==> config.mk <==
export PLATFORM = ihp-sg13g2
export DESIGN_NAME = cpu_clk_ctrl_flat
export DESIGN_NICKNAME = d
export VERILOG_FILES = /design/src/rtl/cpu_clk_pkg.sv /design/src/rtl/cpu_clk_ctrl_if.sv /design/src/rtl/ce_rate_gen.sv /design/src/rtl/cpu_clk_ctrl.sv /design/src/flat_wrapper.sv
export SDC_FILE = /design/constraint.sdc
export NUM_CORES = 1
export LEC_CHECK = 0
export BUFFER_PORTS_ARGS = -buffer_cell sg13g2_buf_2
export CAP_MARGIN = 10
export CORE_MARGIN = 24
export CORE_UTILIZATION = 59
export DETAILED_ROUTE_END_ITERATION = 8
export HOLD_SLACK_MARGIN = 0.08
export PLACE_DENSITY_LB_ADDON = 0.25
export SLEW_MARGIN = 30
export SYNTH_ARGS = -nofsm -noshare
export SYNTH_HDL_FRONTEND = slang
export SYNTH_HIERARCHICAL = 1
export SYNTH_SLANG_ARGS = --single-unit
==> constraint.sdc <==
create_clock -name clk -period 2.54 [get_ports clk]
set_clock_uncertainty 0.1 [all_clocks]
set_input_delay 0.508 -clock clk [delete_from_list [all_inputs] [get_ports clk]]
set_output_delay 0.508 -clock clk [all_outputs]
set_load 0.02 [all_outputs]
==> src/rtl/cpu_clk_pkg.sv <==
// ----------------------------------------------------------------------------
// cpu_clk_pkg
// Shared definitions for the CPU run-control sequencer: mode encodings,
// sequencer state type, default slow-mode divisor and a mode decode helper.
// ----------------------------------------------------------------------------
package cpu_clk_pkg;

    localparam logic [1:0] MODE_HALT = 2'b00;
    localparam logic [1:0] MODE_STEP = 2'b01;
    localparam logic [1:0] MODE_SLOW = 2'b10;
    localparam logic [1:0] MODE_FAST = 2'b11;

    // 1 Hz at a 100 MHz system clock
    localparam int unsigned DEF_DIV = 100_000_000;

    typedef enum logic [1:0] {
        StHalt = 2'b00,
        StStep = 2'b01,
        StSlow = 2'b10,
        StFast = 2'b11
    } state_e;

    function automatic state_e mode_to_state(input logic [1:0] mode);
        state_e st;
        unique case (mode)
            MODE_HALT: st = StHalt;
            MODE_STEP: st = StStep;
            MODE_SLOW: st = StSlow;
            default:   st = StFast;
        endcase
        return st;
    endfunction

endpackage

==> src/rtl/cpu_clk_ctrl_if.sv <==
// ----------------------------------------------------------------------------
// cpu_clk_ctrl_if
// Control/status bundle of the CPU run-control sequencer.
//   master : board side (drives mode, buttons, divisor load, halt request)
//   slave  : cpu_clk_ctrl (drives cpu_ce, running, halted, cycle_cnt)
// With CPU_CLK_CTRL_BREAKPOINT_EN defined the bundle also carries pc, bp_wr,
// bp_addr and bp_on (inputs to the sequencer).
// ----------------------------------------------------------------------------
interface cpu_clk_ctrl_if #(
    parameter int unsigned DIV_W = 32,
    parameter int unsigned CYC_W = 32
);

    logic [1:0]       mode;
    logic             step_btn;
    logic             div_load;
    logic [DIV_W-1:0] div_val;
    logic             halt_req;
    logic             cpu_ce;
    logic             running;
    logic             halted;
    logic [CYC_W-1:0] cycle_cnt;

`ifdef CPU_CLK_CTRL_BREAKPOINT_EN
    logic [31:0]      pc;
    logic             bp_wr;
    logic [31:0]      bp_addr;
    logic             bp_on;

    modport master (
        output mode, step_btn, div_load, div_val, halt_req, pc, bp_wr, bp_addr, bp_on,
        input  cpu_ce, running, halted, cycle_cnt
    );

    modport slave (
        input  mode, step_btn, div_load, div_val, halt_req, pc, bp_wr, bp_addr, bp_on,
        output cpu_ce, running, halted, cycle_cnt
    );
`else
    modport master (
        output mode, step_btn, div_load, div_val, halt_req,
        input  cpu_ce, running, halted, cycle_cnt
    );

    modport slave (
        input  mode, step_btn, div_load, div_val, halt_req,
        output cpu_ce, running, halted, cycle_cnt
    );
`endif

endinterface

==> src/rtl/ce_rate_gen.sv <==
// ----------------------------------------------------------------------------
// ce_rate_gen
// Slow-mode rate generator: divisor register, tick counter and terminal-count
// strobe.
//   clk, rst  : system clock, async active-high reset
//   clear_i   : discard the running count (tick -> 0)
//   load_i    : load val_i into the divisor (0 stored as 1), tick -> 0
//   val_i     : new divisor
//   enable_i  : count this cycle (sequencer is in / entering slow run)
//   tc_o      : combinational, high in the cycle tick == divisor-1
// ----------------------------------------------------------------------------
module ce_rate_gen #(
    parameter int unsigned DIV_W   = 32,
    parameter int unsigned DEF_DIV = 100_000_000
) (
    input  logic             clk,
    input  logic             rst,
    input  logic             clear_i,
    input  logic             load_i,
    input  logic [DIV_W-1:0] val_i,
    input  logic             enable_i,
    output logic             tc_o
);

    logic [DIV_W-1:0] div_q, div_d;
    logic [DIV_W-1:0] tick_q, tick_d;

    // A cycle that loads or clears never fires; the count restarts from 0.
    assign tc_o = enable_i & ~clear_i & ~load_i & (tick_q == div_q - DIV_W'(1));

    always_comb begin
        div_d = div_q;
        if (load_i) begin
            div_d = (val_i == '0) ? DIV_W'(1) : val_i;
        end
    end

    always_comb begin
        tick_d = tick_q + DIV_W'(1);
        if (clear_i || load_i || !enable_i || tc_o) begin
            tick_d = '0;
        end
    end

    always_ff @(posedge clk or posedge rst) begin
        if (rst) begin
            div_q  <= DIV_W'(DEF_DIV);
            tick_q <= '0;
        end else begin
            div_q  <= div_d;
            tick_q <= tick_d;
        end
    end

endmodule

==> src/rtl/cpu_clk_ctrl.sv <==
// ----------------------------------------------------------------------------
// cpu_clk_ctrl
// Run-control sequencer for the multi-cycle CPU. Issues a registered,
// single-cycle clock enable (cpu_ce) on the system clock in one of four modes:
// halt, single-step (button), slow run (programmable divisor), fast run.
// Ports:
//   clk, rst : system clock, async active-high reset
//   bus      : cpu_clk_ctrl_if.slave
//              in : mode, step_btn, div_load, div_val, halt_req
//              out: cpu_ce, running, halted, cycle_cnt
// Optional: CPU_CLK_CTRL_BREAKPOINT_EN adds a PC breakpoint (pc, bp_wr,
// bp_addr, bp_on on the bus) that sets halted like halt_req does.
// ----------------------------------------------------------------------------
module cpu_clk_ctrl #(
    parameter int unsigned DIV_W   = 32,
    parameter int unsigned DEF_DIV = cpu_clk_pkg::DEF_DIV,
    parameter int unsigned CYC_W   = 32
) (
    input  logic        clk,
    input  logic        rst,
    cpu_clk_ctrl_if.slave bus
);

    import cpu_clk_pkg::*;

    state_e           state_q, state_d;
    logic             cpu_ce_q, cpu_ce_d;
    logic             running_q, running_d;
    logic             halted_q, halted_d;
    logic [CYC_W-1:0] cycle_cnt_q, cycle_cnt_d;
    logic             step_q;
    logic             step_edge;
    logic             slow_tc;
    logic             bp_hit;
    logic             halt_set;

    assign step_edge = bus.step_btn & ~step_q;

`ifdef CPU_CLK_CTRL_BREAKPOINT_EN
    logic [31:0] bp_q, bp_d;

    always_comb begin
        bp_d = bp_q;
        if (bus.bp_wr) begin
            bp_d = bus.bp_addr;
        end
    end

    assign bp_hit = bus.bp_on & running_q & (bus.pc == bp_q);

    always_ff @(posedge clk or posedge rst) begin
        if (rst) begin
            bp_q <= '0;
        end else begin
            bp_q <= bp_d;
        end
    end
`else
    assign bp_hit = 1'b0;
`endif

    assign halt_set = bus.halt_req | bp_hit;

    // Next state, halt flag and outputs are all decided for the coming cycle,
    // so the enable is high in the first cycle of the new state.
    always_comb begin
        state_d = mode_to_state(bus.mode);
        // Halted blocks the run modes; stepping stays available for debug.
        if ((halted_q || halt_set) && (state_d != StStep)) begin
            state_d = StHalt;
        end

        halted_d = halted_q;
        if (halt_set) begin
            halted_d = 1'b1;
        end else if (bus.mode == MODE_HALT) begin
            halted_d = 1'b0;
        end

        cpu_ce_d = 1'b0;
        unique case (state_d)
            StFast:  cpu_ce_d = 1'b1;
            StSlow:  cpu_ce_d = slow_tc;
            StStep:  cpu_ce_d = step_edge;
            default: cpu_ce_d = 1'b0;
        endcase

        running_d   = ((state_d == StSlow) || (state_d == StFast)) && !halted_d;
        cycle_cnt_d = cycle_cnt_q + CYC_W'(cpu_ce_q);
    end

    // Counting only while slow run is selected for the next cycle means the
    // tick restarts from 0 on every entry and is dropped on any exit.
    ce_rate_gen #(
        .DIV_W   (DIV_W),
        .DEF_DIV (DEF_DIV)
    ) u_rate_gen (
        .clk      (clk),
        .rst      (rst),
        .clear_i  (halt_set),
        .load_i   (bus.div_load),
        .val_i    (bus.div_val),
        .enable_i (state_d == StSlow),
        .tc_o     (slow_tc)
    );

    always_ff @(posedge clk or posedge rst) begin
        if (rst) begin
            state_q     <= StHalt;
            cpu_ce_q    <= 1'b0;
            running_q   <= 1'b0;
            halted_q    <= 1'b0;
            cycle_cnt_q <= '0;
            step_q      <= 1'b0;
        end else begin
            state_q     <= state_d;
            cpu_ce_q    <= cpu_ce_d;
            running_q   <= running_d;
            halted_q    <= halted_d;
            cycle_cnt_q <= cycle_cnt_d;
            step_q      <= bus.step_btn;
        end
    end

    assign bus.cpu_ce    = cpu_ce_q;
    assign bus.running   = running_q;
    assign bus.halted    = halted_q;
    assign bus.cycle_cnt = cycle_cnt_q;

endmodule

==> src/flat_wrapper.sv <==
// flat-port wrapper written by rule: the top's interface ports become plain ports
module cpu_clk_ctrl_flat import cpu_clk_pkg::*;
#(
    parameter int unsigned DIV_W   = 32,
    parameter int unsigned DEF_DIV = cpu_clk_pkg::DEF_DIV,
    parameter int unsigned CYC_W   = 32
)
  (clk, rst, bus_mode, bus_step_btn, bus_div_load, bus_div_val, bus_halt_req, bus_cpu_ce, bus_running, bus_halted, bus_cycle_cnt);
  cpu_clk_ctrl_if #(.DIV_W(DIV_W), .CYC_W(CYC_W)) bus_i ();
  input  logic clk;
  input  logic rst;
  input wire logic [$bits(bus_i.mode)-1:0] bus_mode;
  input wire logic [$bits(bus_i.step_btn)-1:0] bus_step_btn;
  input wire logic [$bits(bus_i.div_load)-1:0] bus_div_load;
  input wire logic [$bits(bus_i.div_val)-1:0] bus_div_val;
  input wire logic [$bits(bus_i.halt_req)-1:0] bus_halt_req;
  output wire logic [$bits(bus_i.cpu_ce)-1:0] bus_cpu_ce;
  output wire logic [$bits(bus_i.running)-1:0] bus_running;
  output wire logic [$bits(bus_i.halted)-1:0] bus_halted;
  output wire logic [$bits(bus_i.cycle_cnt)-1:0] bus_cycle_cnt;
  assign bus_i.mode = bus_mode;
  assign bus_i.step_btn = bus_step_btn;
  assign bus_i.div_load = bus_div_load;
  assign bus_i.div_val = bus_div_val;
  assign bus_i.halt_req = bus_halt_req;
  assign bus_cpu_ce = bus_i.cpu_ce;
  assign bus_running = bus_i.running;
  assign bus_halted = bus_i.halted;
  assign bus_cycle_cnt = bus_i.cycle_cnt;
  cpu_clk_ctrl #(.DIV_W(DIV_W), .DEF_DIV(DEF_DIV), .CYC_W(CYC_W)) u_core (.clk(clk), .rst(rst), .bus(bus_i));
endmodule
==> ihp-sg13g2_excerpts/config.mk <==
# Excerpt of ihp-sg13g2/config.mk
# The design's config.mk overrides what is set with ?=.
export DONT_USE_CELLS += \
sg13g2_lgcp_1 \
sg13g2_sighold \
sg13g2_slgcp_1 \
sg13g2_dfrbp_2
export CORE_MARGIN ?= 17.5
export PLACE_DENSITY ?= 0.65
export MIN_ROUTING_LAYER    ?= Metal2
export MAX_ROUTING_LAYER    ?= Metal5
==> ihp-sg13g2_excerpts/tech.lef <==
# Excerpt of ihp-sg13g2/lef/sg13g2_tech.lef
LAYER Metal2
  TYPE ROUTING ;
  DIRECTION VERTICAL ;
  PITCH 0.48 ;
  WIDTH 0.20 ;
END Metal2
LAYER Metal3
  TYPE ROUTING ;
  DIRECTION HORIZONTAL ;
  PITCH 0.42 ;
  WIDTH 0.20 ;
END Metal3
LAYER Metal4
  TYPE ROUTING ;
  DIRECTION VERTICAL ;
  PITCH 0.48 ;
  WIDTH 0.20 ;
END Metal4
LAYER Metal5
  TYPE ROUTING ;
  DIRECTION HORIZONTAL ;
  PITCH 0.42 ;
  WIDTH 0.20 ;
END Metal5
# Excerpt of ihp-sg13g2/lef/sg13g2_stdcell.lef
SITE CoreSite
  CLASS CORE ;
  SIZE 0.48 BY 3.78 ;
END CoreSite
==> ihp-sg13g2_excerpts/setRC.tcl <==
# Excerpt of ihp-sg13g2/setRC.tcl
# Resistance in kohm and capacitance in pF, per um of wire. Final timing uses extracted values instead.
set_layer_rc -layer Metal2 -resistance 2.53519E-03 -capacitance 1.69121E-04
set_layer_rc -layer Metal3 -resistance 1.54329E-03 -capacitance 1.82832E-04
set_layer_rc -layer Metal4 -resistance 6.31424E-04 -capacitance 1.66454E-04
set_layer_rc -layer Metal5 -resistance 6.84051E-04 -capacitance 8.57431E-05
set_wire_rc -signal -resistance 2.07259E-03 -capacitance 1.73072E-04
set_wire_rc -clock -resistance 2.48603E-03 -capacitance 1.44812E-04
==> ihp-sg13g2_excerpts/cells.lib <==
/* Excerpt of the cell library that the flow read, with its values unchanged. It holds, for a
   selection of cell families, the type with the most total area after synthesis of run 1. Some
   cells of the worst setup path after synthesis of run 1 are included. Some of that path's arcs
   have their delay table, in full. Further tables are examples, with their first few index points
   only. Other cells, attributes and tables are omitted. */
/* ihp-sg13g2/lib/sg13g2_stdcell_typ_1p20V_25C.lib */
library (sg13g2_stdcell_typ_1p20V_25C) {
  delay_model : table_lookup;
  capacitive_load_unit (1,pf);
  leakage_power_unit : "1pW";
  time_unit : "1ns";
  voltage_unit : "1V";
  nom_temperature : 25;
  nom_voltage : 1.2;
  operating_conditions (sg13g2_stdcell_typ_1p20V_25C) {
    process : 1;
    temperature : 25;
    voltage : 1.2;
  }
  power_lut_template (POWER_7x7ds1) {
    variable_1 : input_transition_time;
    variable_2 : total_output_net_capacitance;
  }
  lu_table_template (TIMING_DELAY_7x7ds1) {
    variable_1 : input_net_transition;
    variable_2 : total_output_net_capacitance;
  }
  power_lut_template (passive_POWER_7x1ds1) {
    variable_1 : input_transition_time;
  }
  cell (sg13g2_and4_1) {
    area : 14.5152;
    pin (X) {
      direction : "output";
      function : "(A*B*C*D)";
      timing () {
        related_pin : "B";
        timing_sense : positive_unate;
        timing_type : combinational;
        cell_rise (TIMING_DELAY_7x7ds1) {
          index_1 ("0.0186, 0.0966, 0.174, 0.3294, 0.6408, 1.263, 2.5074");
          index_2 ("0.001, 0.0234, 0.039, 0.0648, 0.108, 0.18, 0.3");
          values ( \
            "0.127583, 0.210797, 0.255763, 0.328406, 0.44857, 0.647727, 0.979931", \
            "0.157046, 0.240545, 0.285983, 0.35858, 0.478557, 0.678141, 1.0117", \
            "0.18056, 0.26552, 0.311143, 0.383898, 0.504006, 0.703886, 1.036", \
            "0.217087, 0.304998, 0.350972, 0.42413, 0.544678, 0.744496, 1.07682", \
            "0.270831, 0.3647, 0.411112, 0.48413, 0.604255, 0.804193, 1.13718", \
            "0.345623, 0.453648, 0.501508, 0.574126, 0.69408, 0.894551, 1.22651", \
            "0.453219, 0.583462, 0.636456, 0.712449, 0.833553, 1.03429, 1.36555" \
          );
        }
      }
    }
    pin (A) {
      direction : "input";
      capacitance : 0.00236977;
    }
    pin (B) {
      direction : "input";
      capacitance : 0.00249579;
    }
    pin (C) {
      direction : "input";
      capacitance : 0.00249119;
    }
    pin (D) {
      direction : "input";
      capacitance : 0.00249915;
    }
  }
  cell (sg13g2_dfrbpq_1) {
    area : 48.9888;
    cell_leakage_power : 510.516;
    pin (Q) {
      direction : "output";
      function : "IQ";
    }
    pin (CLK) {
      direction : "input";
      capacitance : 0.00276968;
      internal_power () {
        rise_power (passive_POWER_7x1ds1) {
          index_1 ("0.0186, 0.0966, 0.174");
          values ( \
            "0.0110468, 0.0106605, 0.0106869" \
          );
        }
      }
    }
    pin (D) {
      direction : "input";
      capacitance : 0.00141962;
    }
    pin (RESET_B) {
      direction : "input";
      capacitance : 0.00508666;
    }
    ff (IQ,IQN) {
      clear : "RESET_B'";
      clocked_on : "CLK";
      next_state : "D";
    }
  }
  cell (sg13g2_inv_1) {
    area : 5.4432;
    pin (Y) {
      direction : "output";
      function : "!(A)";
      timing () {
        related_pin : "A";
        timing_sense : negative_unate;
        timing_type : combinational;
        cell_fall (TIMING_DELAY_7x7ds1) {
          index_1 ("0.0186, 0.0966, 0.174, 0.3294, 0.6408, 1.263, 2.5074");
          index_2 ("0.001, 0.0234, 0.039, 0.0648, 0.108, 0.18, 0.3");
          values ( \
            "0.0198838, 0.0721482, 0.106608, 0.163526, 0.258838, 0.417664, 0.68239", \
            "0.0396842, 0.11785, 0.155482, 0.21366, 0.309006, 0.467732, 0.732414", \
            "0.0504068, 0.151895, 0.196172, 0.259858, 0.357974, 0.517016, 0.781368", \
            "0.0639681, 0.20284, 0.259958, 0.33725, 0.447722, 0.613551, 0.87889", \
            "0.0825663, 0.278092, 0.355484, 0.457674, 0.59548, 0.788178, 1.07181", \
            "0.10692, 0.382434, 0.493138, 0.633677, 0.820791, 1.06594, 1.40599", \
            "0.138582, 0.518518, 0.678865, 0.883179, 1.1421, 1.4823, 1.92415" \
          );
        }
      }
    }
    pin (A) {
      direction : "input";
      capacitance : 0.00286745;
    }
  }
  cell (sg13g2_mux2_1) {
    area : 18.144;
    cell_leakage_power : 246.339;
    pin (X) {
      direction : "output";
      function : "(!S*A0)+(S*A1)";
    }
    pin (A0) {
      direction : "input";
      capacitance : 0.00278055;
    }
    pin (A1) {
      direction : "input";
      capacitance : 0.00288461;
    }
    pin (S) {
      direction : "input";
      capacitance : 0.00505031;
    }
  }
  cell (sg13g2_nor3_1) {
    area : 9.072;
    pin (Y) {
      direction : "output";
      function : "!(A+B+C)";
      timing () {
        related_pin : "C";
        timing_sense : negative_unate;
        timing_type : combinational;
        cell_rise (TIMING_DELAY_7x7ds1) {
          index_1 ("0.0186, 0.0966, 0.174, 0.3294, 0.6408, 1.263, 2.5074");
          index_2 ("0.001, 0.0234, 0.039, 0.0648, 0.108, 0.18, 0.3");
          values ( \
            "0.05497, 0.255903, 0.392517, 0.618077, 0.995398, 1.62475, 2.67217", \
            "0.079928, 0.28532, 0.42247, 0.648649, 1.02742, 1.6559, 2.70405", \
            "0.0963977, 0.315647, 0.452484, 0.678887, 1.0568, 1.68655, 2.73439", \
            "0.11943, 0.375461, 0.516709, 0.74326, 1.12112, 1.75048, 2.79877", \
            "0.152682, 0.473243, 0.633798, 0.873176, 1.25466, 1.88333, 2.93113", \
            "0.200094, 0.611651, 0.809913, 1.09075, 1.50509, 2.14683, 3.19143", \
            "0.268871, 0.802406, 1.05985, 1.41127, 1.91209, 2.6306, 3.7215" \
          );
        }
      }
    }
    pin (A) {
      direction : "input";
      capacitance : 0.00301098;
    }
    pin (B) {
      direction : "input";
      capacitance : 0.00302226;
    }
    pin (C) {
      direction : "input";
      capacitance : 0.00289876;
    }
  }
  cell (sg13g2_nor3_2) {
    area : 16.3296;
    cell_leakage_power : 185.71;
    pin (Y) {
      direction : "output";
      function : "!(A+B+C)";
    }
    pin (A) {
      direction : "input";
      capacitance : 0.00575969;
    }
    pin (B) {
      direction : "input";
      capacitance : 0.0057518;
    }
    pin (C) {
      direction : "input";
      capacitance : 0.00557185;
    }
  }
  cell (sg13g2_xnor2_1) {
    area : 14.5152;
    cell_leakage_power : 194.767;
    pin (Y) {
      direction : "output";
      function : "!(A^B)";
      internal_power () {
        related_pin : "B";
        rise_power (POWER_7x7ds1) {
          index_1 ("0.0186, 0.0966, 0.174");
          index_2 ("0.001, 0.0234");
          values ( \
            "0.00795466, 0.0079216", \
            "0.00761747, 0.00777512", \
            "0.00762305, 0.00778906" \
          );
        }
      }
    }
    pin (A) {
      direction : "input";
      capacitance : 0.00562179;
    }
    pin (B) {
      direction : "input";
      capacitance : 0.00508831;
    }
  }
}
# Word-level counts from Yosys, hierarchy flattened
# Index checks and enable logic that the tools add are counted.
# totals
regBits	100
inputBits	39
output_inout_bits	35
elab_cells	42
# classes
add_sub_neg	3
eq_ne	7
muxes	7
n_bitwise	7
n_reduce_logical	11
# ops
operator	n
32-bit two-way mux	2
32-bit by 1-bit adder with 32-bit output	1
32-bit by 1-bit adder with 32-bit output (second input constant)	1
32-bit == test	1
32-bit logical NOT	1
32-bit by 1-bit subtractor with 32-bit output (second input constant)	1
2-bit == test (second input constant)	3
2-bit case mux with 3 select lines	1
1-bit logical OR	5
1-bit AND	4
2-bit by 1-bit == test with 1-bit output (second input constant)	2
1-bit NOT	3
1-bit case mux with 3 select lines	1
1-bit logical AND	2
1-bit logical NOT	2
2-bit logical NOT	1
1-bit two-way mux	2
2-bit two-way mux	1
2-bit by 1-bit inequality test with 1-bit output (second input constant)	1

# Longest topological paths before layout
# Gate-level depths: netlist of run 1.
# logic_depth
ltp_word	11
depth_mapped	15
depth_no_buf	12

# Cells and area by module
# Netlist of run 1, hierarchy kept.
# by_module_without_submodules
module	instances	cells_per_inst	area_each_um2	seq_area_each_um2
ce_rate_gen	1	430	7431.7	3135.3
cpu_clk_ctrl	1	137	2870.4	1763.6

# Worst setup path after synthesis of run 1
# No wires, ideal clock.
# synth_path
path_kind	input port to flip-flop
start	in bus_mode[1]
end	reg u_core.cpu_ce_q, in the netlist u_core/bus.cpu_ce
setup_ps	122
arrival_ps	2027
t_required_ps	2318
slack_ps	291
path_stages	15
n_path_buf	3
path_cell_list	inv_1 > nor3_1 > nor2b_1 > inv_1 > nor3_1 > buf_1 > nand3_1 > nor4_1 > and4_1 > and4_1 > and4_1 > buf_8 > buf_8 > a21oi_1 > nor2_1
# synth_via
elab_chain_cells	10
elab_cells_between_ends	14
cone_classes	eq/ne: 6; mux: 3; bitwise: 3; reduce/logical: 2
# synth_lines
element	line_no	source
start, declared	flat_wrapper.sv:12	input wire logic [$bits(bus_i.mode)-1:0] bus_mode;
2-bit == test, or another cell as far along	cpu_clk_pkg.sv:25	unique case (mode)
2-bit case mux with 3 select lines (*)	cpu_clk_pkg.sv:25	
2-bit by 1-bit inequality test with 1-bit output	cpu_clk_ctrl.sv:69	if ((halted_q || halt_set) && (state_d != StStep)) begin
1-bit logical AND	cpu_clk_ctrl.sv:69	
2-bit two-way mux (*)	cpu_clk_ctrl.sv:69	
2-bit == test (*)	cpu_clk_ctrl.sv:103	.enable_i (state_d == StSlow),
1-bit AND (*) (3 in a row)	ce_rate_gen.sv:29	assign tc_o = enable_i & ~clear_i & ~load_i & (tick_q == div_q - DIV_W'(1));
named net u_core.slow_tc	cpu_clk_ctrl.sv:33	logic slow_tc;
1-bit case mux with 3 select lines (*)	cpu_clk_ctrl.sv:81	unique case (state_d)
named net u_core.cpu_ce_d	cpu_clk_ctrl.sv:27	logic cpu_ce_q, cpu_ce_d;
end signal, assigned	cpu_clk_ctrl.sv:117	cpu_ce_q <= cpu_ce_d;
end, declared	cpu_clk_ctrl.sv:27	
# The timed path passes the listed nets; every way through them passes the cells marked *.
# A chain may end at the register's enable or synchronous reset.

# Final worst setup path of run 1
# layout_path
start	in bus_mode[1]
end	reg u_core.u_rate_gen.tick_q[17]
# layout_via
elab_chain_cells	11
elab_cells_between_ends	15
cone_classes	eq/ne: 4; mux: 3; bitwise: 3; reduce/logical: 5
# layout_lines
element	line_no	source
2-bit == test, or another cell as far along	cpu_clk_pkg.sv:25	
2-bit case mux with 3 select lines (*)	cpu_clk_pkg.sv:25	
2-bit by 1-bit inequality test with 1-bit output	cpu_clk_ctrl.sv:69	
1-bit logical AND	cpu_clk_ctrl.sv:69	
2-bit two-way mux (*)	cpu_clk_ctrl.sv:69	
2-bit == test (*)	cpu_clk_ctrl.sv:103	
1-bit AND (*) (3 in a row)	ce_rate_gen.sv:29	
named net u_core.slow_tc	cpu_clk_ctrl.sv:33	
1-bit logical OR (*)	ce_rate_gen.sv:40	if (clear_i || load_i || !enable_i || tc_o) begin
32-bit two-way mux (*)	ce_rate_gen.sv:40	
named net u_core.u_rate_gen.tick_d[17]	ce_rate_gen.sv:26	logic [DIV_W-1:0] tick_q, tick_d;
end signal, assigned	ce_rate_gen.sv:51	tick_q <= tick_d;
end, declared	ce_rate_gen.sv:26	
# Marks and branches as above.

# The excerpt's cells in the synthesized netlist of run 1
# synth_cells_by_type
cell	n	area_um2
dfrbpq_1	100	4898.9
xnor2_1	64	929.0
mux2_1	26	471.7
nor3_2	23	375.6
nor3_1	33	299.4
inv_1	26	141.5
and4_1	7	101.6
types not in the excerpt (26)	288	3084.4
total	567	10302.1

# Worst setup path after synthesis of run 1, arc by arc
# No wires, ideal clock.
# synth_launch
path_kind	input port to flip-flop
input_arrival_ns	0.5080
# synth_arcs
cell	pins	edge_in_out	in_slew_ns	fanout	output_load_pF	cell_delay_ns	t_out_ns
inv_1	A->Y	rise->fall	0.0000	2	0.0059	0.0252	0.5332
nor3_1	C->Y	fall->rise	0.0210	4	0.0098	0.1343	0.6674
nor2b_1	B_N->Y	rise->rise	0.1610	1	0.0029	0.1347	0.8021
inv_1	A->Y	rise->fall	0.0449	1	0.0030	0.0321	0.8342
nor3_1	B->Y	fall->rise	0.0212	1	0.0023	0.0836	0.9178
buf_1	A->X	rise->rise	0.0713	10	0.0293	0.1546	1.0724
nand3_1	A->Y	rise->fall	0.1275	1	0.0030	0.0898	1.1623
nor4_1	B->Y	fall->rise	0.0684	1	0.0025	0.1453	1.3076
and4_1	B->X	rise->rise	0.1111	1	0.0024	0.1665	1.4741
and4_1	A->X	rise->rise	0.0374	1	0.0024	0.1261	1.6001
and4_1	A->X	rise->rise	0.0368	1	0.0087	0.1494	1.7495
buf_8	A->X	rise->rise	0.0610	6	0.0552	0.0978	1.8473
buf_8	A->X	rise->rise	0.0422	10	0.0328	0.0798	1.9271
a21oi_1	A1->Y	rise->fall	0.0307	1	0.0028	0.0520	1.9791
nor2_1	B->Y	fall->rise	0.0541	1	0.0014	0.0484	2.0275
# synth_capture
arrival_ns	2.0275
t_required_ns	2.3184
slack_ns	0.2910

==> results.md, run 1 <==
- Status: finished, violations left
- Failing checks: fanout limit
- Core area: 17000 um^2
- DRC Markers: 0
- Syn Nets: 606
- First-pass GRT wire length: 30.0 mm
- Antenna fix cells: 0
- Post-synth top area cell: dfrbpq_1
- Fill count: 828
- Vias in the first global route: 4476
- Crit Path Max Fanout: 8
- Num CTS Buffers: 17
- Pin count of the biggest net entering global routing: 17
- CTS Hold Bufs: 0
- Minimum clock period: 2.24 ns
- Area contributors post-synth: dfrbpq_1 (48%), xnor2_1 (9.0%), xor2_1 (4.6%)
- Share of the synthesized area in the top cell type: 47.6%
- Final period util: 88.3%
- Final Hold Viols: 0
- Die Wd: 180 um
- Post-synthesis sequential area ratio: 47.6%
- Worst path slowest cell: nor3_1
- CTS tree: done
- Pleak: 0.412 uW
- Clock Path Buffers: 2
- Port bufs: 73
- Vias: 4386
- Final weighted congestion in routability-driven placement: 0.526
- Wl on Metal2: 9.71 mm
- Req. time, crit path: 2.65 ns
- GR peak layer: Metal2
- Final setup TNS: 0 ns
- Synth Cell Area: 10300 um^2
- I/O pins: 74
- Slew Limit Fails: 0
- Die area: 32500 um^2
- Fmax achieved: 446 MHz
- DR WL/cell: 27.2 um
- Total Wirelength: 18.4 mm
- Post-DP Area: 10800 um^2
- Avg Inst Size Synth: 18.2 um^2
- Crit path kind: input port to register
- Detailed Routing Iterations Pass 1: 5
- Row cnt: 34
- Startpoint Class: input port
- CP arrival: 2.35 ns
- Tap Count: 0
- Num Clock Sinks: 100
- Cell mode on critical path: and4_1
- Distinct cells, synth: 33
- All-Layer GR Usage: 7.81%
- Iter 0 DRT Violations: 360
- Worst Tran Pin Value: 0.381 ns
- CTS H-Tree Depth: 4
- Post-Synthesis Cells: 567
- Tightest Hold Check Type: input port to register
- Total global routing overflow: 0
- CTS clk-pin slew, worst paths: 0.04 ns
- Ratio of cells with drive above 1 in the final layout: 18.5%
- Post-synthesis register bit count: 100
- Metal4 Resource Use GR: 0%
- Peak VDD IR: 10.0 mV
- Via density per instance: 6.49
- Normalized max-slew margin: 84.8%
- Cts repair resizes: 0
- DR WL Metal3: 8.09 mm
- Max-fanout violation count: 1
- Placed cell count: 647
- Max cap viols: 0
- Crit path cell chain: buf_2, inv_1, nor3_1, nor2b_1, inv_1, nor3_1, nand3_1, nor4_1, and4_1, and4_1, and4_1, buf_2, buf_1, nor3_2
- Critical Path End Type: register
- Grt Metal2 use: 20.0%
- Final #Nets: 705
- Area Growth Syn to Fin: 9.32%
- Number of nets with antenna violations after routing: 0
- Pwr Density: 302 nW/um^2
- Non-Filler Instances: 676
- Clock Latency Late Sink: 0.34 ns
- Starting density of the core: 60.7%
- Initial antenna violation count: 0
- Design Area, Final: 11300 um^2
- Die span in y: 180 um
- Metal3 Use GR: 12.1%
- Power consumption: 3400 uW
- Post-DP HPWL: 14.6 mm
- Crit path largest cell delay: 0.22 ns
- Clock root cell: buf_4
- Ys Warns: 5
- Unrepaired setup endpoints after global routing: no
- # setup viols final: 0
- Post-CTS Setup Inserts: 0
- Metal4 Routed Length: 592 um
[routing by layer]
layer / vias to the layer above / share of wire, %
Metal3: 121 / 44
Metal5: - / 0
Metal2: 2023 / 53
Metal4: 0 / 3.2
Metal1: 2242 / -
[cell usage after synthesis (all sizes together)]
library cell  instances
nor4                 22
and4                  7
nand2b               13
a21o                  1
and2                  9
nor3                 56
nand3b                6
xnor2                64
nor2b                 3
inv                  26
or2                   3
a21oi                15
a22oi                 1
buf                  29
mux2                 26
xor2                 33
or3                   2
and3                  6
o21ai                12
nand2                38
dfrbpq              100
nand3                26
nor2                 42
nand4                23
a221oi                3
or4                   1
[worst max-delay path: cells and delay by family]
family                 cells  cell delay [ns]
and+or+nand+nor            9             1.41
buffers and inverters      5             0.44
[metrics by stage]
| stage | hold WS, ns | utilization (%) | worst slack [ns] |
|---|---|---|---|
| after floorplan | 0.194 | - | 0.291 |
| after global placement | 0.169 | 63.7 | 0.160 |
| after detailed placement | 0.178 | 63.7 | -0.0112 |
| after CTS | 0.153 | 66.4 | 0.330 |
| after global routing | 0.146 | 66.4 | 0.171 |
| final | 0.171 | 66.4 | 0.297 |
[kinds of logic (layout without fill, tap and decap cells)]
group	after synthesis	count (layout)	share of synthesized area (%)
XOR/XNOR	97	97	13.7
AND/OR/NAND/NOR	257	257	25.5
AO/OA/AOI/OAI	32	32	3.03
flip-flops	100	100	47.6
buffers and inverters	55	164	5.64
multiplexers	26	26	4.58
[power breakdown]
group	internal [uW]	total [uW]	switching, uW
clock network	490	881	391
registers	2210	2270	63.2
logic	117	252	135
total	2810	3400	590
[placed cells by master, fill, tap and decap left out]
master and count:
dfrbpq_1 100, buf_2 74, xnor2_1 64, nor2_1 42, inv_1 38, nand2_1 37, buf_1 34, xor2_1 33
nor3_1 33, nand3_1 26, mux2_1 26, nand4_1 23, nor3_2 23, buf_8 17, a21oi_1 15, nand2b_1 13
nor4_1 13, o21ai_1 12, and2_1 9, nor4_2 9, and4_1 7, and3_1 6, nand3b_1 6, nor2b_1 3
or2_1 3, a221oi_1 3, or3_1 2, buf_4 1, or4_1 1, nand2_2 1, a21o_1 1, a22oi_1 1
[registers in the layout (all words and copies together), names as in the netlist]
name and count:
u_core/u_rate_gen/tick_q 32, u_core/step_q 1, u_core/bus.running 1, u_core/bus.cycle_cnt 32, u_core/u_rate_gen/div_q 32, u_core/bus.cpu_ce 1
u_core/bus.halted 1
[worst paths after layout]
path	startpoint	to	slack [ns]	cells after the start
max in group asynchronous	rst	u_core/u_rate_gen/div_q[13]$_DFFE_PP1P_	1.37	4
hold reg to reg	u_core/bus.cycle_cnt[31]$_DFF_PP0_	u_core/bus.cycle_cnt[31]$_DFF_PP0_	0.19	1
hold / removal	bus_step_btn	u_core/step_q$_DFF_PP0_	0.17	1
setup reg to reg	u_core/bus.halted$_DFF_PP0_	u_core/u_rate_gen/tick_q[17]$_DFF_PP0_	0.35	12
min in group asynchronous	rst	u_core/u_rate_gen/div_q[1]$_DFFE_PP0P_	0.40	2
setup / recovery	bus_mode[1]	u_core/u_rate_gen/tick_q[17]$_DFF_PP0_	0.30	14
[layout make-up]
cell class	instances	area (um^2)	share of cell area (%)
Sequential cell	100	4900	43.5
Multi-Input combinational cell	412	4820	42.8
Timing Repair Buffer	109	942	8.36
Clock buffer	17	392	3.48
Inverter	26	142	1.26
Clock inverter	12	65.3	0.580
Note: power is estimated with default switching activity, not from simulation.
==> run 2, diff against run 1 <==
--- a/config.mk
+++ b/config.mk
@@ -8,7 +8,7 @@
 export BUFFER_PORTS_ARGS = -buffer_cell sg13g2_buf_2
 export CAP_MARGIN = 10
 export CORE_MARGIN = 24
-export CORE_UTILIZATION = 59
+export CORE_UTILIZATION = 63
 export DETAILED_ROUTE_END_ITERATION = 8
 export HOLD_SLACK_MARGIN = 0.08
 export PLACE_DENSITY_LB_ADDON = 0.25
==> constraint.sdc (replaced) <==
create_clock -name clk -period 2.8 [get_ports clk]
set_clock_uncertainty 0.1 [all_clocks]
set_input_delay 0.56 -clock clk [delete_from_list [all_inputs] [get_ports clk]]
set_output_delay 0.56 -clock clk [all_outputs]
set_load 0.02 [all_outputs]
==> run 2 against run 1 <==
Net effect: the run still ends with fanout limit unresolved; clock-buffer cell count unchanged; worst setup slack improved by 0.22 ns; sequential power decreased by 9.3%; register-to-register slack improved by 0.28 ns; critical path depth unchanged; non-clock buffer count increased by 1; cell area about the same; critical endpoint is now u_core/u_rate_gen/tick_q[1]$_DFF_PP0_.
==> results.md, run 2 (synthesis gave the netlist of run 1 again) <==
- Status: finished, violations left (unchanged)
- Failing checks: fanout limit (unchanged)
- Initial antenna violation count: 0 (unchanged)
- Die span in y: 176 um (was 180 um)
- Row cnt: 33 (was 34)
- Power consumption: 3080 uW (was 3400 uW)
- Core area: 15900 um^2 (was 17000 um^2)
- Final weighted congestion in routability-driven placement: 0.543 (was 0.526)
- Final period util: 81.5%
- Switch Pwr: 529 uW (was 590 uW)
- Pleak: 0.361 uW (was 0.412 uW)
- Clock Power Share: 25.8% (was 25.9%)
- All-Layer GR Usage: 8.17% (was 7.81%)
- Final #Nets: 706 (was 705)
- Vias in the first global route: 4434 (was 4476)
- Via density per instance: 6.40 (was 6.49)
- Detailed Routing Iterations Pass 1: 4 (was 5)
- # setup viols final: 0 (unchanged)
- Die area: 30900 um^2 (was 32500 um^2)
- Max-fanout violation count: 1 (unchanged)
- Max cap viols: 0 (unchanged)
- Tap Count: 0 (unchanged)
- Delay-heaviest family, CP: simple AND/OR/NAND/NOR gates (unchanged)
- Crit path kind: input port to register (unchanged)
- DR WL/cell: 26.7 um (was 27.2 um)
- Post-DP HPWL: 14.4 mm (was 14.6 mm)
- Req. time, crit path: 2.91 ns (was 2.65 ns)
- Most frequent cells in the layout: dfrbpq_1 (100), buf_2 (78), xnor2_1 (64) (was dfrbpq_1 (100), buf_2 (74), xnor2_1 (64))
- Wl on Metal2: 9.22 mm (was 9.71 mm)
- Normalized max-slew margin: 83.3% (was 84.8%)
- Post-CTS Setup Inserts: 0 (unchanged)
- Iter 0 DRT Violations: 240 (was 360)
- Placed cell count: 648 (was 647)
- Crit path largest cell delay: 0.22 ns (about the same)
- Num Clock Sinks: 100 (unchanged)
- DR WL Metal3: 8.38 mm (was 8.09 mm)
- Num CTS Buffers: 17 (unchanged)
- Fmax achieved: 438 MHz
- Tightest Hold Check Type: register to register (was input port to register)
- Die Wd: 176 um (was 180 um)
- Final Hold Slack: 0.184 ns (was 0.171 ns)
- Minimum clock period: 2.28 ns
- Starting density of the core: 64.7% (was 60.7%)
- Commonest non-fill, non-tap cell in the layout: dfrbpq_1 (unchanged)
- Startpoint Class: input port (unchanged)
- Worst Path Buf+Inv: 5 (unchanged)
- CP arrival: 2.39 ns (was 2.35 ns)
- Port bufs: 73 (unchanged)
- Power share of the sequential group: 66.9% (was 66.7%)
- CTS H-Tree Depth: 4 (unchanged)
- Non-Filler Instances: 677 (was 676)
- Total Wirelength: 18.1 mm (was 18.4 mm)
- Combinational Power Share: 7.3% (was 7.4%)
- Peak VDD IR: 3.64 mV (was 10.0 mV)
- Cts repair resizes: 0 (unchanged)
- CTS Hold Bufs: 0 (unchanged)
- DRC Markers: 0 (unchanged)
- Pwr Density: 274 nW/um^2 (was 302 nW/um^2)
- I/O pins: 74 (unchanged)
- Final Core Density: 70.7% (was 66.4%)
- Worst Tran Pin Value: 0.419 ns (was 0.381 ns)
- CTS clk-pin slew, worst paths: 0.03 ns (was 0.04 ns)
- Critical Path End Type: register (unchanged)
- Vias: 4334 (was 4386)
- Top Metal Used: Metal4 (unchanged)
- Clock Path Buffers: 2 (unchanged)
- Metal4 Routed Length: 480 um (was 592 um)
- Worst path slowest cell: nor4_1 (was nor3_1)
- CTS tree: done (unchanged)
- Final setup TNS: 0 ns (unchanged)
- Crit Path Max Fanout: 8 (unchanged)
- Area Growth Syn to Fin: 9.30% (was 9.32%)
- First-pass GRT wire length: 29.1 mm (was 30.0 mm)
- Total global routing overflow: 0 (unchanged)
- Slew Limit Fails: 0 (unchanged)
- Switching Share: 17.2% (was 17.3%)
- Crit path cell chain: buf_2, inv_1, nor3_1, nor2b_1, inv_1, nor3_1, nand3_1, nor4_1, and4_1, and4_1, and4_1, buf_2, buf_2, nor3_1 (was buf_2, inv_1, nor3_1, nor2b_1, inv_1, nor3_1, nand3_1, nor4_1, and4_1, and4_1, and4_1, buf_2, buf_1, nor3_2)
- Antenna fix cells: 0 (unchanged)
- Number of nets with antenna violations after routing: 0 (unchanged)
- Unrepaired setup endpoints after global routing: no (unchanged)
- Cell internal pwr: 2550 uW (was 2810 uW)
- Pin count of the biggest net entering global routing: 17 (unchanged)
- Final Hold Viols: 0 (unchanged)
- Clock Latency Late Sink: 0.34 ns (about the same)
- Ratio of cells with drive above 1 in the final layout: 18.9% (was 18.5%)
- Clock root cell: buf_4 (unchanged)
-- run 2: cell count changes in the layout (fill, tap and decap cells not counted) --
cell | previous run | this run
buf_2 | 74 | 78
buf_1 | 34 | 32
buf_8 | 17 | 16
-- run 2: final timing paths --
path | startpoint | to | slack [ns] | cells past startpoint
hold reg to reg | u_core/bus.cycle_cnt[31]$_DFF_PP0_ | u_core/bus.cycle_cnt[31]$_DFF_PP0_ | 0.18 | 1
setup / recovery | bus_mode[1] | u_core/u_rate_gen/tick_q[1]$_DFF_PP0_ | 0.52 | 14
min in group asynchronous | rst | u_core/bus.cycle_cnt[26]$_DFF_PP0_ | 0.41 | 2
setup reg to reg | u_core/bus.halted$_DFF_PP0_ | u_core/u_rate_gen/tick_q[1]$_DFF_PP0_ | 0.63 | 12
hold / removal | u_core/bus.cycle_cnt[31]$_DFF_PP0_ | u_core/bus.cycle_cnt[31]$_DFF_PP0_ | 0.18 | 1
max in group asynchronous | rst | u_core/u_rate_gen/div_q[0]$_DFFE_PP0P_ | 1.48 | 5
-- run 2: area by class of cell --
class / count / area (um^2)
Clock buffer: 17 / 392
Sequential cell: 100 / 4900
Fill cell: 683 / 4670
Inverter: 26 / 142
Clock inverter: 12 / 65.3
Multi-Input combinational cell: 412 / 4820
Timing Repair Buffer: 110 / 940
-- run 2: power by group through the flow --
stage	logic (uW)	registers (uW)	clock network, uW
2_1_floorplan	141	2080	0
3_3_place_gp	218	2080	0
3_5_place_dp	224	2080	0
4_1_cts	225	2060	813
5_1_grt	247	2070	872
6_report	225	2060	797
-- run 2: per-layer routing --
layer,vias to the layer above,global-route usage [%]
Metal1,2242,-
Metal2,2018,20.0
Metal3,74,13.2
Metal4,0,0.247
Metal5,-,0
-- run 2: metrics by stage --
step	setup WS, ns	cell area (um^2)
floorplan	0.499	10300
global placement	0.289	10800
detailed placement	0.173	10800
CTS	0.540	11300
global route	0.356	11300
finish	0.518	11300
==> run 3, diff against run 2 <==
--- a/config.mk
+++ b/config.mk
@@ -8,7 +8,7 @@
 export BUFFER_PORTS_ARGS = -buffer_cell sg13g2_buf_2
 export CAP_MARGIN = 10
 export CORE_MARGIN = 24
-export CORE_UTILIZATION = 63
+export CORE_UTILIZATION = 59
 export DETAILED_ROUTE_END_ITERATION = 8
 export HOLD_SLACK_MARGIN = 0.08
 export PLACE_DENSITY_LB_ADDON = 0.25
==> constraint.sdc (replaced) <==
create_clock -name clk -period 2.1 [get_ports clk]
set_clock_uncertainty 0.1 [all_clocks]
set_input_delay 0.42 -clock clk [delete_from_list [all_inputs] [get_ports clk]]
set_output_delay 0.42 -clock clk [all_outputs]
set_load 0.02 [all_outputs]
==> run 3 against run 2 <==
Net effect: register-to-register slack worse by 0.51 ns; the flow still finishes with violations (fanout limit); critical endpoint is now u_core/u_rate_gen/tick_q[16]$_DFF_PP0_; via count up 2.0%; clock-buffer cell count unchanged.
==> results.md, run 3 (synthesis gave the netlist of run 1 again) <==
- Peak VDD IR: 11.7 mV (was 3.64 mV)
- Clock Latency Late Sink: 0.33 ns (was 0.34 ns)
- Startpoint Class: register (was input port)
- Worst Tran Pin Value: 0.480 ns (was 0.419 ns)
- Initial antenna violation count: 0 (unchanged)
- Post-CTS Setup Inserts: 0 (unchanged)
- Metal3 Use GR: 12.3% (was 13.2%)
- Worst Path Buf+Inv: 2 (was 5)
- Pwr Density: 357 nW/um^2 (was 274 nW/um^2)
- Hold depth: 2 (was 1)
- CTS H-Tree Depth: 4 (unchanged)
- Total global routing overflow: 0 (unchanged)
- Num Clock Sinks: 100 (unchanged)
- Vias in the first global route: 4605 (was 4434)
- Crit path depth: 10 (was 14)
- Design Area, Final: 11600 um^2 (was 11300 um^2)
- Area Growth Syn to Fin: 12.4% (was 9.30%)
- Slew Limit Fails: 0 (unchanged)
- Port bufs: 73 (unchanged)
- DR WL/cell: 26.1 um (was 26.7 um)
- Total Wirelength: 18.3 mm (was 18.1 mm)
- Crit Path Max Fanout: 8 (unchanged)
- Num CTS Buffers: 17 (unchanged)
- Worst reg2reg path depth: 10 (was 12)
- Via density per instance: 6.32 (was 6.40)
- CTS clk-pin slew, worst paths: 0.04 ns (was 0.03 ns)
- Final worst setup slack: 0.120 ns (was 0.518 ns)
- Crit path cell chain: nor4_2, nand2_2, nor3_1, xor2_1, a22oi_1, nor4_2, and4_1, buf_8, buf_16, nor3_2 (was buf_2, inv_1, nor3_1, nor2b_1, inv_1, nor3_1, nand3_1, nor4_1, and4_1, and4_1, and4_1, buf_2, buf_2, nor3_1)
- DR WL Metal3: 8.26 mm (was 8.38 mm)
- Max-fanout violation count: 1 (unchanged)
- Post-DP HPWL: 14.6 mm (was 14.4 mm)
- Clock root cell: buf_4 (unchanged)
- Metal4 Routed Length: 220 um (was 480 um)
- Pin count of the biggest net entering global routing: 17 (unchanged)
- Pleak: 0.406 uW (was 0.361 uW)
- Starting density of the core: 60.7% (was 64.7%)
- Minimum clock period: 1.98 ns
- Final Hold Viols: 0 (unchanged)
- Row cnt: 34 (was 33)
- DRC Markers: 0 (unchanged)
- Iter 0 DRT Violations: 255 (was 240)
- Ratio of cells with drive above 1 in the final layout: 19.3% (was 18.9%)
- Fmax achieved: 505 MHz
- Critical Path End Type: register (unchanged)
- Cell mode on critical path: nor4_2
- CTS tree: done (unchanged)
- Detailed Routing Iterations Pass 1: 4 (unchanged)
- Die span in y: 180 um (was 176 um)
- Metal4 Resource Use GR: 0% (was 0.247%)
- Die area: 32500 um^2 (was 30900 um^2)
- Final #Nets: 728 (was 706)
- Antenna fix cells: 0 (unchanged)
- Failing checks: fanout limit (unchanged)
- I/O pins: 74 (unchanged)
- Crit path largest cell delay: 0.26 ns (was 0.22 ns)
- Power consumption: 4130 uW (was 3080 uW)
- Max cap viols: 0 (unchanged)
- Req. time, crit path: 2.21 ns (was 2.91 ns)
- All-Layer GR Usage: 7.67% (was 8.17%)
- Worst path slowest cell: nor4_2 (was nor4_1)
- Pre-CTS setup slack: -0.119 ns (was 0.173 ns)
- Final Hold Slack: 0.128 ns (was 0.184 ns)
- First-pass GRT wire length: 29.7 mm (was 29.1 mm)
- # setup viols final: 0 (unchanged)
- Wl on Metal2: 9.79 mm (was 9.22 mm)
- Grt Metal2 use: 19.1% (was 20.0%)
- Post-DP Area: 11100 um^2 (was 10800 um^2)
- Clock Path Buffers: 2 (unchanged)
- Most frequent cells in the layout: dfrbpq_1 (100), buf_2 (76), xnor2_1 (64) (was dfrbpq_1 (100), buf_2 (78), xnor2_1 (64))
- Normalized max-slew margin: 80.9% (was 83.3%)
- Tightest Hold Check Type: input port to register (was register to register)
- Commonest non-fill, non-tap cell in the layout: dfrbpq_1 (unchanged)
- Delay-heaviest family, CP: simple AND/OR/NAND/NOR gates (unchanged)
- Core area: 17000 um^2 (was 15900 um^2)
- Crit path kind: register to register (was input port to register)
- Final weighted congestion in routability-driven placement: 0.522 (was 0.543)
- GR peak layer: Metal2 (unchanged)
- Tap Count: 0 (unchanged)
- CP arrival: 2.09 ns (was 2.39 ns)
- Fill count: 798 (was 683)
- Die Wd: 180 um (was 176 um)
- Status: finished, violations left (unchanged)
- Vias: 4419 (was 4334)
- Final period util: 94.3%
- Number of nets with antenna violations after routing: 0 (unchanged)
run 3: power by group:
| group | switching [uW] | internal (uW) |
|---|---|---|
| clock network | 479 | 592 |
| logic | 169 | 148 |
| registers | 74.8 | 2670 |
| total | 722 | 3410 |
run 3: repair_timing:
item                       in CTS  in global routing
setup endpoints to repair       0                 24
hold buffers                    1                  0
hold endpoints to repair        1                  0
resized for setup               0                  1
run 3: per-layer routing:
metal	part of all wire, %	vias up
Metal3	45	73
Metal4	1.2	0
Metal5	0	-
Metal2	54	2064
Metal1	-	2282
run 3: worst reg2reg max path: stages (launching register included):
cell and delay, ns:
dfrbpq_1 0.23, nor4_2 0.26, nand2_2 0.15, nor3_1 0.22, xor2_1 0.15, a22oi_1 0.12, nor4_2 0.13, and4_1 0.24
buf_8 0.13, buf_16 0.08, nor3_2 0.03
run 3: final cells by class:
type | instances | area (um^2) | area share [%]
Clock buffer | 17 | 392 | 3.39
Clock inverter | 12 | 65.3 | 0.564
Sequential cell | 100 | 4900 | 42.3
Inverter | 26 | 142 | 1.22
Timing Repair Buffer | 132 | 1240 | 10.7
Multi-Input combinational cell | 412 | 4840 | 41.8
run 3: per-stage QoR:
| stage | setup TNS (ns) | util (%) | std cells |
|---|---|---|---|
| 6_report | 0 | 68.2 | 699 |
| 5_1_grt | -0.0169 | 68.2 | 699 |
| 4_1_cts | 0 | 68.2 | 699 |
| 3_5_place_dp | -2.86 | 65.4 | 669 |
| 3_3_place_gp | -1.72 | 65.4 | 669 |
| 2_1_floorplan | 0 | - | 567 |
run 3: final timing paths:
kind	slack, ns	to	from
worst min-delay path	0.13	u_core/u_rate_gen/div_q[22]$_DFFE_PP1P_	bus_div_val[22]
max in group asynchronous	1.12	u_core/bus.cycle_cnt[19]$_DFF_PP0_	rst
worst max register to register	0.12	u_core/u_rate_gen/tick_q[16]$_DFF_PP0_	u_core/u_rate_gen/div_q[1]$_DFFE_PP0P_
worst min register to register	0.18	u_core/bus.cycle_cnt[31]$_DFF_PP0_	u_core/bus.cycle_cnt[31]$_DFF_PP0_
worst max-delay path	0.12	u_core/u_rate_gen/tick_q[16]$_DFF_PP0_	u_core/u_rate_gen/div_q[1]$_DFFE_PP0P_
min in group asynchronous	0.35	u_core/bus.running$_DFF_PP0_	rst
